### config.mk
export PLATFORM = asap7
export DESIGN_NAME = dmem_port_arbiter
export DESIGN_NICKNAME = d
export VERILOG_FILES = /design/src/rtl/dmem_port_arbiter.sv
export SDC_FILE = /design/constraint.sdc
export NUM_CORES = 1
export LEC_CHECK = 0
export BUFFER_PORTS_ARGS = -buffer_cell BUFx2_ASAP7_75t_R
export CAP_MARGIN = 20
export CORE_ASPECT_RATIO = 1.4
export CORE_MARGIN = 1.5
export CORE_UTILIZATION = 49
export CORNER = TC
export DETAILED_ROUTE_END_ITERATION = 16
export GPL_ROUTABILITY_DRIVEN = 0
export PLACE_DENSITY = 0.87
export SLEW_MARGIN = 20
export SYNTH_ARGS = -nofsm -noshare
export SYNTH_HDL_FRONTEND = slang
export SYNTH_SLANG_ARGS = --single-unit
### constraint.sdc
# times in ps, capacitances in fF
create_clock -name clk -period 340 [get_ports clk]
set_input_delay 34 -clock clk [delete_from_list [all_inputs] [get_ports clk]]
set_output_delay 34 -clock clk [all_outputs]
set_load 2 [all_outputs]
### src/rtl/dmem_port_arbiter.sv
// rtl/dmem_port_arbiter.sv - two-master data-memory arbiter with read-modify-write for sub-word stores
module dmem_port_arbiter #(
  parameter bit RR_EN  = 1'b1,
  parameter int ADDR_W = 32
) (
  input  logic              clk,
  input  logic              rst_n,
  input  logic              m0_req_i,
  input  logic              m0_we_i,
  input  logic [ADDR_W-1:0] m0_addr_i,
  input  logic [31:0]       m0_wdata_i,
  input  logic [3:0]        m0_strb_i,
  output logic              m0_ack_o,
  output logic [31:0]       m0_rdata_o,
  output logic              m0_hold_o,
  input  logic              m1_req_i,
  input  logic              m1_we_i,
  input  logic [ADDR_W-1:0] m1_addr_i,
  input  logic [31:0]       m1_wdata_i,
  input  logic [3:0]        m1_strb_i,
  output logic              m1_ack_o,
  output logic [31:0]       m1_rdata_o,
  output logic              m1_hold_o,
  output logic              mem_req_o,
  output logic              mem_we_o,
  output logic [ADDR_W-1:0] mem_addr_o,
  output logic [31:0]       mem_wdata_o,
  input  logic [31:0]       mem_rdata_i,
  output logic              busy_o
);

  typedef enum logic [1:0] {IDLE, RESP, RMW} state_t;

  state_t            state;
  logic              owner;
  logic              last_owner;
  logic              we_q;
  logic [ADDR_W-1:2] addr_q;
  logic [31:0]       wdata_q;
  logic [3:0]        strb_q;

  logic              any_req;
  logic              grant1;
  logic              sel_we;
  logic [ADDR_W-1:2] sel_addr;
  logic [31:0]       sel_wdata;
  logic [3:0]        sel_strb;
  logic              ack;
  logic              unused_addr_bits;

  assign unused_addr_bits = ^{m0_addr_i[1:0], m1_addr_i[1:0]};

  // m1 wins only when alone, or under round-robin when m0 was served last
  assign any_req   = m0_req_i | m1_req_i;
  assign grant1    = m1_req_i & (~m0_req_i | (RR_EN & ~last_owner));
  assign sel_we    = grant1 ? m1_we_i                 : m0_we_i;
  assign sel_addr  = grant1 ? m1_addr_i[ADDR_W-1:2]   : m0_addr_i[ADDR_W-1:2];
  assign sel_wdata = grant1 ? m1_wdata_i              : m0_wdata_i;
  assign sel_strb  = grant1 ? m1_strb_i               : m0_strb_i;

  assign ack       = (state == RESP) || (state == RMW);
  assign m0_ack_o  = ack & ~owner;
  assign m1_ack_o  = ack & owner;
  assign m0_hold_o = m0_req_i & ~m0_ack_o;
  assign m1_hold_o = m1_req_i & ~m1_ack_o;
  assign busy_o    = (state != IDLE);

  assign m0_rdata_o = (m0_ack_o && state == RESP && !we_q) ? mem_rdata_i : 32'h0;
  assign m1_rdata_o = (m1_ack_o && state == RESP && !we_q) ? mem_rdata_i : 32'h0;

  always_comb begin
    mem_req_o   = 1'b0;
    mem_we_o    = 1'b0;
    mem_addr_o  = '0;
    mem_wdata_o = 32'h0;
    if (rst_n) begin
      case (state)
        IDLE: begin
          // a write with no lanes enabled never touches the RAM
          if (any_req && (!sel_we || sel_strb != 4'h0)) begin
            mem_req_o  = 1'b1;
            mem_addr_o = {sel_addr, 2'b00};
            if (sel_we && sel_strb == 4'hF) begin
              mem_we_o    = 1'b1;
              mem_wdata_o = sel_wdata;
            end
          end
        end
        RMW: begin
          mem_req_o  = 1'b1;
          mem_we_o   = 1'b1;
          mem_addr_o = {addr_q, 2'b00};
          for (int k = 0; k < 4; k++) begin
            mem_wdata_o[8*k +: 8] = strb_q[k] ? wdata_q[8*k +: 8] : mem_rdata_i[8*k +: 8];
          end
        end
        default: ;
      endcase
    end
  end

  always_ff @(posedge clk or negedge rst_n) begin
    if (!rst_n) begin
      state      <= IDLE;
      owner      <= 1'b0;
      last_owner <= 1'b1;
      we_q       <= 1'b0;
      addr_q     <= '0;
      wdata_q    <= 32'h0;
      strb_q     <= 4'h0;
    end else begin
      case (state)
        IDLE: begin
          if (any_req) begin
            owner      <= grant1;
            last_owner <= grant1;
            we_q       <= sel_we;
            addr_q     <= sel_addr;
            wdata_q    <= sel_wdata;
            strb_q     <= sel_strb;
            state      <= (sel_we && sel_strb != 4'hF && sel_strb != 4'h0) ? RMW : RESP;
          end
        end
        default: state <= IDLE;
      endcase
    end
  end

endmodule

Yosys cells after proc, flatten, opt, wreduce, memory -nomap -nowiden:

Cells that the tools add are included.

* flip-flop bits (word level): 71
* output and inout bits: 135

* equality and inequality tests: 5
* muxes and demuxes: 27
* bitwise operators: 12
* reduce and logical (&&, ||, !) cells: 16

Operator list (number)
* $mux W32: 8
* $pmux W32 S2: 2
* $mux W8: 4
* $mux W30: 1
* $logic_and A1 B1 Y1: 8
* $mux W1: 6
* $mux W2: 3
* $and A1 B1 Y1: 5
* $not A1 Y1: 5
* $eq A4 B4 Y1 const B: 1
* $mux W4: 1
* $ne A4 B4 Y1 const B: 1
* $pmux W1 S2: 2
* $reduce_bool A4 Y1: 1
* $eq A2 B1 Y1 const B: 1
* $eq A2 B2 Y1 const B: 1
* $logic_not A1 Y1: 2
* $logic_not A2 Y1: 1
* $logic_or A1 B1 Y1: 2
* $ne A2 B2 Y1 const B: 1
* $or A1 B1 Y1: 2
* $reduce_and A2 Y1: 1
* $reduce_bool A2 Y1: 1

Depth between registers and ports, before layout:

Gate-level depths: netlist (run 1).

* depth after elaboration: 10
* gate-level depth with buffers: 7
* mapped depth without buffers: 5

Worst setup path before layout (run 1):

OpenSTA, ideal clock, no wires.

* path kind: reg2out
* start: register last_owner
* end: output mem_addr_o[30]
* data arrival time: 238.3 ps
* path slack: 67.7 ps
* stages on the path, launching flop included: 8
* path buffers: 2
* cells stage by stage: DFFASRHQNx1 > INVx1 > AO21x1 > BUFx3 > AOI21x1 > OA211x2 > BUFx6f > AO32x1

* longest elaborated chain between the ends: 10
* elaborated cells on any way between the ends: 13
* classes of those cells: 6 x mux; 3 x bitwise; 4 x reduce/logical

RTL lines
* from (decl): RTL line 36 `logic last_owner;`
* from (signal assigned): RTL line 116 `last_owner <= grant1;`
* $not A1 Y1 *: RTL line 55 `assign grant1 = m1_req_i & (~m0_req_i | (RR_EN & ~last_owner));`
* $or A1 B1 Y1 *: RTL line 55
* $and A1 B1 Y1 *: RTL line 55
* $mux W4 or $mux W1 (tied branches): RTL line 59, 56
* $reduce_bool A4 Y1 or $logic_not A1 Y1 (tied branches): RTL line 80 `if (any_req && (!sel_we || sel_strb != 4'h0)) begin`
* $logic_or A1 B1 Y1: RTL line 80
* $logic_and A1 B1 Y1: RTL line 80
* $mux W32 *: RTL line 80
* $pmux W32 S2 *: RTL line 77 `case (state)`
* $mux W32 *: RTL line 76 `if (rst_n) begin`
* to (decl): RTL line 26 `output logic [ADDR_W-1:0] mem_addr_o,`

Every way passes the cells marked *; elsewhere a longest branch is shown, timed or not.

Worst setup path after layout (run 1):

* start: register state[0]
* end: register wdata_q[31]

* longest elaborated chain between the ends: 2

RTL lines
* from (decl): RTL line 34 `state_t state;`
* from (signal assigned): RTL line 121 `state <= (sel_we && sel_strb != 4'hF && sel_strb != 4'h0) ? RMW : RESP;`
* $logic_not A2 Y1: RTL line 112 `case (state)`
* $reduce_and A2 Y1 (no source line)
* to (signal assigned): RTL line 119 `wdata_q <= sel_wdata;`
* to (decl): RTL line 39 `logic [31:0] wdata_q;`

Every way passes these cells.
A chain may end at the register's enable or synchronous reset.

==> results of run 1 <==
-- worst min-delay path by stage --
| stage | end | slack [ps] | depth (start not counted) |
|---|---|---|---|
| finish | owner$_DFFE_PN0P_ | 4 | 3 |
| global placement | state[1]$_DFFE_PN0P_ | 30 | 1 |
| CTS | owner$_DFFE_PN0P_ | 4 | 3 |
| global route | owner$_DFFE_PN0P_ | 2 | 3 |
| detailed placement | state[1]$_DFFE_PN0P_ | 30 | 1 |
| floorplan | last_owner$_DFFE_PN1P_ | 7 | 0 |
-- cells by family after synthesis --
group | Yosys count | share of synthesized area
other | 2 | 0.001093
and+or+nand+nor | 249 | 0.2739
DFF | 71 | 0.3364
buffers and inverters | 100 | 0.08383
AOI/OAI and AO/OA | 242 | 0.3047
-- timing repair --
item | CTS | global route
resized for setup | 76 | 25
pin swaps | 30 | 24
setup buffers | 4 | 4
hold endpoints to repair | 4 | 0
hold buffers | 2 | 0
setup endpoints to repair | 132 | 128
cloned | 3 | 2
-- routing by layer --
layer / wire, um / track usage / vias up / share of wire
M3: 1182 / 0.2276 / 636 / 0.49
M4: 278 / 0.04627 / 192 / 0.11
M7: 0 / 0 / - / 0
M2: 740 / 0.2095 / 3990 / 0.31
M1: - / - / 2915 / -
M5: 219 / 0.05874 / 0 / 0.090
M6: 0 / 0 / 0 / 0
-- critical path, delay by kind of cell (launching register included) --
kind | cells | cell delay [ps]
AO/OA/AOI/OAI | 2 | 60
buffers and inverters | 2 | 66
flip-flops | 1 | 69
AND/OR/NAND/NOR | 2 | 60
-- final cells by class --
class / count / area [um2] / area share
clock buffer: 13 / 1.677 / 0.01518
clock inverter: 3 / 0.2624 / 0.002377
inverter: 35 / 1.589 / 0.01439
multi-input combinational: 494 / 47.31 / 0.4284
sequential: 71 / 26.91 / 0.2437
tap: 110 / 3.208 / 0.02905
tie: 73 / 3.193 / 0.02891
timing repair buffer: 329 / 26.27 / 0.2379
-- synth_stat cells, types with 4 or more instances --
library cell    n  share of area
BUFx2          53          0.048
AO21x1        101           0.11
BUFx6f          4         0.0073
AO32x1         64          0.093
AND2x2        132           0.14
AND3x1          4         0.0044
OA211x2         4         0.0058
INVx1          33          0.018
OA21x2         70          0.089
NOR2x1         39          0.043
DFFASRHQNx1    71           0.34
BUFx3           8         0.0087
NAND2x1        68          0.074
-- power breakdown --
part	switching, mW	internal (mW)	total [mW]
Combinational	0.370	0.433	0.803
Clock	0.0913	0.0960	0.187
Sequential	0.115	0.423	0.538
Total	0.576	0.953	1.53
-- registers in the layout, summed over array words and instances, names as in the netlist --
register	count
wdata_q	32
addr_q	30
strb_q	4
state	2
last_owner	1
owner	1
we_q	1
-- stage by stage --
| stage | worst slack (ps) | utilization | instances | hold slack (ps) |
|---|---|---|---|---|
| floorplan | 67.73 | - | 735 | 7.332 |
| global placement | 28.79 | 0.6566 | 1097 | 29.65 |
| detailed placement | 26.26 | 0.6566 | 1097 | 29.57 |
| CTS | -23.52 | 0.6825 | 1122 | 3.782 |
| global route | -39.13 | 0.6920 | 1128 | 2.049 |
| finish | -44.36 | 0.6920 | 1128 | 3.941 |
==> results.cfg, run 1 <==
[status]
status = finished, violations left
violations = slew limit, setup timing

[synth]
ys_seq_elements = 71
yosysSeqAreaShare = 0.3364
synth_area_per_cell_um2 = 0.1205
synth_cells = 664
synthFlopType = DFFASRHQNx1
yosysWarnings = 1
synth.distinct_cells = 22
syn_area_um2 = 80.00
synthArstFlopShare = 1.000

[cells_and_area]
fillers = 875
fin_area_um2 = 110.4
nNetsFinal = 1187
final_common_cell = BUFx2
area_growth_pct = 38.04
antennaDiodeCount = 0
final_cell_mix = BUFx2, AND2x2, AO21x1
drive_above_1_share = 0.5540

[global_route]
grt_util_all_layers = 0.1105
grt_pass1_wl_mm = 3.645
grt_overflow_total = 0
grt_max_degree = 138
first_global_vias = 7233

[hold_path]
hold_class = input pin to asynchronous set/reset pin

[floorplan]
dieArea_um2 = 250.0
die_h_um = 18.12
start_util = 0.5013
core.rowCount = 55
core_um2 = 159.6
dieWidth_um = 13.80
num_io_pins = 309

[clock_tree]
clk_path_buf_depth = 2
htree_levels = 3
clk_latency_ps = 62
clk_pin_slew_ps = 23
cts_root_buf = BUFx4
numCtsBuffers = 9
cts_tree = built
cts.sinks = 71

[setup_path]
crit_start = state[0]$_DFFE_PN0P_
worstPathMaxFanout = 137
start_kind = flop
r2r-end = wdata_q[31]$_DFFE_PN0P_
max_stage_delay_ps = 69
crit_arrival_ps = 428
critPathSlowestCell = DFFASRHQNx1
reg2reg_slack_ps = -44
path_class = flop to flop
r2r_cells = 6
path_common_cell = NAND2x1
crit_end = wdata_q[31]$_DFFE_PN0P_
cp-end-kind = flop
worstReg2RegStart = state[0]$_DFFE_PN0P_
crit_required_ps = 383
crit_chain = BUFx6f -> NAND2x1 -> AO21x2 -> BUFx10 -> NAND2x1 -> OA21x2

[power_and_ir_drop]
vdd_drop_max_mv = 5.018
p_total_mw = 1.529
powerDensity_mw_per_mm2 = 13850
p_leak_nw = 97.18

[routing]
wire_per_inst_um = 2.146
drc = 0
drt-vias-per-instance = 6.855
dr.pass1.iters = 3
drt_iter0_markers = 322
vias = 7733
wirelength_mm = 2.421
detail-route-antenna-nets = 0

[placement]
hpwl_mm = 1.793
placed_cell_area_um2 = 104.8
io_buffers = 302

[timing]
setup_ws_ps = -44.36
slew_headroom = -0.1182
fin_crit_sh = 1.130
grt_setup_unrepaired = true
fin_skew_ps = 3.811
fmax_ghz = 2.602
hold_violations = 0
tns_ps = -2562
period_needed_ps = 384.4
setup_violations = 102
finalMaxSlewViolations = 49
tightest_slew_ps = 357.8

[run]
maxCapViolCount = 0
Power figures use the tool's default switching activity.
==> inputs of run 2 (changes only) <==
- CELL_PAD_IN_SITES_DETAIL_PLACEMENT: not set -> 0
- CELL_PAD_IN_SITES_GLOBAL_PLACEMENT: not set -> 1
- CORE_UTILIZATION: 49 -> 36
==> run 2 against run 1 <==
  * The flow finishes with violations (setup timing)
  * Sequential cell count unchanged
  * Utilization down 18 points
  * Hold slack better by 5.6 ps
  * Via count about the same
  * Largest cell class unchanged
  * Largest power group unchanged
==> results.cfg, run 2 (synthesis results as in run 1) <==
[global_route]
grt_pass1_wl_mm = 3.938
grt_util_all_layers = 0.09418
first_global_vias = 7357
grt_overflow_total = 0
grt_max_degree = 105

[cells_and_area]
drive_above_1_share = 0.5507
final_cell_mix = BUFx2, AND2x2, AO21x1
largest_register_ff_count = 32
register_area_um2 = 26.91
fillers = 1254
antennaDiodeCount = 0
reg.largest.list = wdata_q (32), addr_q (30), strb_q (4)
nNetsFinal = 1184
area_growth_pct = 37.96
multi_input_area_um2 = 47.08
max_flop_register = wdata_q
final_common_cell = BUFx2

[routing]
drt-vias-per-instance = 6.759
dr_wl_m4_um = 277
vias = 7726
dr.pass1.iters = 3
detail-route-antenna-nets = 0
wirelength_mm = 2.563
m2Wirelength_um = 849
drc = 0
wire_per_inst_um = 2.242
m3_wirelength_mm = 1.208
drt_iter0_markers = 182

[setup_path]
worstPathMaxFanout = 7
crit_arrival_ps = 333
path_common_cell = BUFx3
start_kind = flop
critPathSlowestCell = DFFASRHQNx1
crit_chain = INVx1 -> AO21x2 -> AOI21x1 -> BUFx3 -> OA211x2 -> AO32x1 -> BUFx3
path_class = flop to primary output
cp_top_family = compound AO/OA/AOI/OAI gates
crit_required_ps = 306
max_stage_delay_ps = 72
cp-end-kind = primary output
worst-path-buf-inv = 3

[floorplan]
core_um2 = 217.4
dieWidth_um = 15.60
dieArea_um2 = 321.9
die_h_um = 20.64
num_io_pins = 309
start_util = 0.3680
core.rowCount = 64

[status]
status = finished, violations left
violations = setup timing

[placement]
hpwl_mm = 1.883
pre_cts_ws_ps = 24.30
io_buffers = 302

[clock_tree]
cts.sinks = 71
clk_path_buf_depth = 2
cts_root_buf = BUFx4
clk_pin_slew_ps = 24
numCtsBuffers = 9
htree_levels = 3
cts_tree = built
clk_latency_ps = 64

[timing]
period_needed_ps = 367.4
fmax_ghz = 2.722
hold_violations = 0
setup_ws_ps = -27.43
tns_ps = -1436
slew_headroom = 0.2348
fin_crit_sh = 1.081
setup_violations = 64
grt_setup_unrepaired = true
fin_skew_ps = 4.196
finalMaxSlewViolations = 0
tightest_slew_ps = 244.9

[power_and_ir_drop]
powerDensity_mw_per_mm2 = 13600
vdd_drop_max_mv = 3.232
p_total_mw = 1.501
p_leak_nw = 96.22

[run]
maxCapViolCount = 0

[hold_path]
hold_class = input pin to flop
## run 2: changes by cell type in the layout (fill, tap and decap cells not counted)
cell | before | now
BUFx8 | 2 | 3
INVx1 | 31 | 32
AND2x4 | 8 | 6
AND3x1 | 3 | 4
INVx2 | 4 | 3
BUFx2 | 242 | 240
INVx3 | 1 | 2
AND2x2 | 124 | 126
BUFx5 | 1 | 0
AND3x4 | 1 | 0
BUFx10 | 5 | 4
BUFx4f | 2 | 1
## run 2: power by group
part	switching, mW	leakage (nW)	internal, mW	total [mW]
logic	0.375	81.0	0.422	0.797
clock network	0.0930	2.17	0.0824	0.175
registers	0.105	13.1	0.423	0.528
total	0.573	96.2	0.928	1.50
## run 2: area by class of cell
cell class	count	area share
Sequential cell	71	0.2439
Tap cell	128	0.03382
Inverter	35	0.01427
Multi-Input combinational cell	494	0.4266
Tie cell	73	0.02893
Clock buffer	12	0.01308
Clock inverter	4	0.003038
Timing Repair Buffer	326	0.2365
## run 2: metrics by stage
stage	std cells	hold slack [ps]	instance area, um2	utilization
after floorplan	735	7.332	83.11	-
after global placement	1115	29.88	105.5	0.4851
after detailed placement	1115	30.31	105.5	0.4851
after CTS	1143	7.306	109.9	0.5054
after global routing	1143	5.465	110.4	0.5076
final	1143	9.573	110.4	0.5076
## run 2: timing repair
item,in CTS,in global routing
resized for setup,83,9
endpoints found under the setup margin,132,130
cloned,5,0
pin swaps,37,24
hold endpoints to repair,3,0
setup buffers,4,0
hold buffers,3,0
## run 2: metal layers
layer | vias to the layer above | track usage
M2 | 4041 | 0.1849
M6 | 0 | 0
M4 | 210 | 0.03778
M3 | 564 | 0.1887
M5 | 2 | 0.05064
M1 | 2909 | -
M7 | - | 0
## run 2: path summary, 6_finish.rpt
check,from,end,slack [ps],depth (start not counted)
max reg2reg,state[0]$_DFFE_PN0P_,wdata_q[17]$_DFFE_PN0P_,9,5
max,last_owner$_DFFE_PN1P_,mem_addr_o[20],-27,7
min in group asynchronous,rst_n,state[1]$_DFFE_PN0P_,17,4
max in group asynchronous,rst_n,wdata_q[22]$_DFFE_PN0P_,259,4
min reg2reg,addr_q[5]$_DFFE_PN0P_,addr_q[5]$_DFFE_PN0P_,70,2
min,m0_addr_i[16],addr_q[16]$_DFFE_PN0P_,10,3
## run 2: worst register-to-register path: cells and delay by family, from the launching register on
family                 cells  stage delay, ps
buffers and inverters      1              34
AOI/OAI and AO/OA          2              64
and+or+nand+nor            2             132
DFF                        1              83
==> inputs of run 3 (changes only) <==
- TNS_END_PERCENT: not set -> 5
==> run 3 against run 2 <==
  * The flow still finishes with violations (setup timing)
  * Hold slack better by 0.34 ps
  * Sequential cell count did not move
  * Die area is the same
  * Maximum frequency is 0.18% higher
  * Via count fell by 0.14%
  * Critical path depth unchanged
==> results.cfg, run 3 (synthesis results as in run 1) <==
[setup_path]
worstPathMaxFanout = 7
reg2reg_slack_ps = 11
cp_top_family = compound AO/OA/AOI/OAI gates
crit_required_ps = 306
path_common_cell = BUFx3
start_kind = flop
path_class = flop to primary output
cp-end-kind = primary output
max_stage_delay_ps = 72
worst-path-buf-inv = 3
critPathSlowestCell = DFFASRHQNx1
crit_chain = INVx1 -> AO21x2 -> AOI21x1 -> BUFx3 -> OA211x2 -> AO32x1 -> BUFx3
crit_arrival_ps = 333

[clock_tree]
cts.sinks = 71
clk_path_buf_depth = 2
htree_levels = 3
clk_pin_slew_ps = 24
clk_latency_ps = 64
cts_root_buf = BUFx4
numCtsBuffers = 9
cts_tree = built

[routing]
drt_iter0_markers = 151
m2Wirelength_um = 852
drt-vias-per-instance = 6.756
wirelength_mm = 2.552
vias = 7715
detail-route-antenna-nets = 0
dr_wl_m4_um = 268
dr.pass1.iters = 4
m3_wirelength_mm = 1.202
wire_per_inst_um = 2.235
drc = 0

[power_and_ir_drop]
p_leak_nw = 94.80
pwr-share-seq = 0.353
p_comb_frac = 0.530
intPower_mw = 0.9242
power.switching_mw = 0.5696
vdd_drop_max_mv = 3.228
powerDensity_mw_per_mm2 = 13600
swShare = 0.3813
p_clk_frac = 0.117

[placement]
hpwl_mm = 1.883
pre_cts_ws_ps = 24.30
place_inst = 1115
io_buffers = 302

[floorplan]
core.rowCount = 64
die_h_um = 20.64
start_util = 0.3680
dieWidth_um = 15.60
num_io_pins = 309
dieArea_um2 = 321.9
core_um2 = 217.4

[global_route]
first_global_vias = 7341
grt_util_all_layers = 0.09399
grt_pass1_wl_mm = 3.929
grt_max_degree = 105
grt_overflow_total = 0

[hold_path]
hold_class = input pin to flop

[timing]
slew_headroom = 0.2292
hold_violations = 0
finalMaxSlewViolations = 0
setup_violations = 68
fin_hold_ws_ps = 9.915
grt_setup_unrepaired = true
tightest_slew_ps = 246.7
period_needed_ps = 366.8
fmax_ghz = 2.726
fin_crit_sh = 1.079
setup_ws_ps = -26.79
fin_skew_ps = 3.973

[cells_and_area]
nNetsFinal = 1183
layoutNonFillerInstCount = 1142
reg.largest.list = wdata_q (32), addr_q (30), strb_q (4)
max_flop_register = wdata_q
drive_above_1_share = 0.5493
area_growth_pct = 37.27
final_common_cell = BUFx2
antennaDiodeCount = 0
largest_register_ff_count = 32
final_cell_mix = BUFx2, AND2x2, AO21x1
fillers = 1250

[status]
violations = setup timing
status = finished, violations left

[run]
maxCapViolCount = 0
run 3: worst min-delay path, stage by stage:
cell	delay, ps
BUFx2	15
AO21x1	20
OA21x2	23
run 3: cell type report:
type / count / area (um2) / area share
Multi-Input combinational cell: 494 / 46.79 / 0.4260
Clock inverter: 4 / 0.3353 / 0.003054
Sequential cell: 71 / 26.91 / 0.2451
Tie cell: 73 / 3.193 / 0.02908
Timing Repair Buffer: 325 / 25.84 / 0.2353
Inverter: 35 / 1.575 / 0.01434
Tap cell: 128 / 3.732 / 0.03399
Clock buffer: 12 / 1.443 / 0.01314
run 3: power groups by stage:
stage               logic [mW]  registers, mW  clock network (mW)
global route             0.834          0.537               0.186
global placement         0.758          0.534                   0
detailed placement       0.762          0.536                   0
floorplan                0.641          0.515                   0
finish                   0.791          0.528               0.175
CTS                      0.790          0.529               0.178
run 3: worst paths after layout:
kind,start,end,depth (start not counted)
worst max register to register,state[0]$_DFFE_PN0P_,wdata_q[17]$_DFFE_PN0P_,5
max in group asynchronous,rst_n,wdata_q[22]$_DFFE_PN0P_,4
min in group asynchronous,rst_n,state[1]$_DFFE_PN0P_,4
worst min-delay path,m0_addr_i[16],addr_q[16]$_DFFE_PN0P_,3
worst min register to register,addr_q[5]$_DFFE_PN0P_,addr_q[5]$_DFFE_PN0P_,2
worst max-delay path,last_owner$_DFFE_PN1P_,mem_addr_o[20],7
run 3: what timing repair did:
item	CTS	global route
resized for setup	64	12
pin swaps	35	7
endpoints found under the setup margin	132	132
hold buffers	3	0
setup buffers	3	0
gates cloned	5	0
endpoints found under the hold margin	3	0
run 3: stage by stage:
step	area (um2)	total power, mW	util	TNS [ps]
3_3_place_gp	105.5	1.292	0.4851	0
2_1_floorplan	83.11	1.156	-	0
5_1_grt	109.8	1.558	0.5051	-2660
4_1_cts	109.4	1.496	0.5032	-1617
3_5_place_dp	105.5	1.298	0.4851	0
6_report	109.8	1.494	0.5051	-1412
run 3: metal layers:
layer  up-vias  track usage
M1        2907            -
M2        4061       0.1844
M3         534       0.1884
M4         211      0.03766
M5           2      0.05064
M6           0            0
M7           -            0
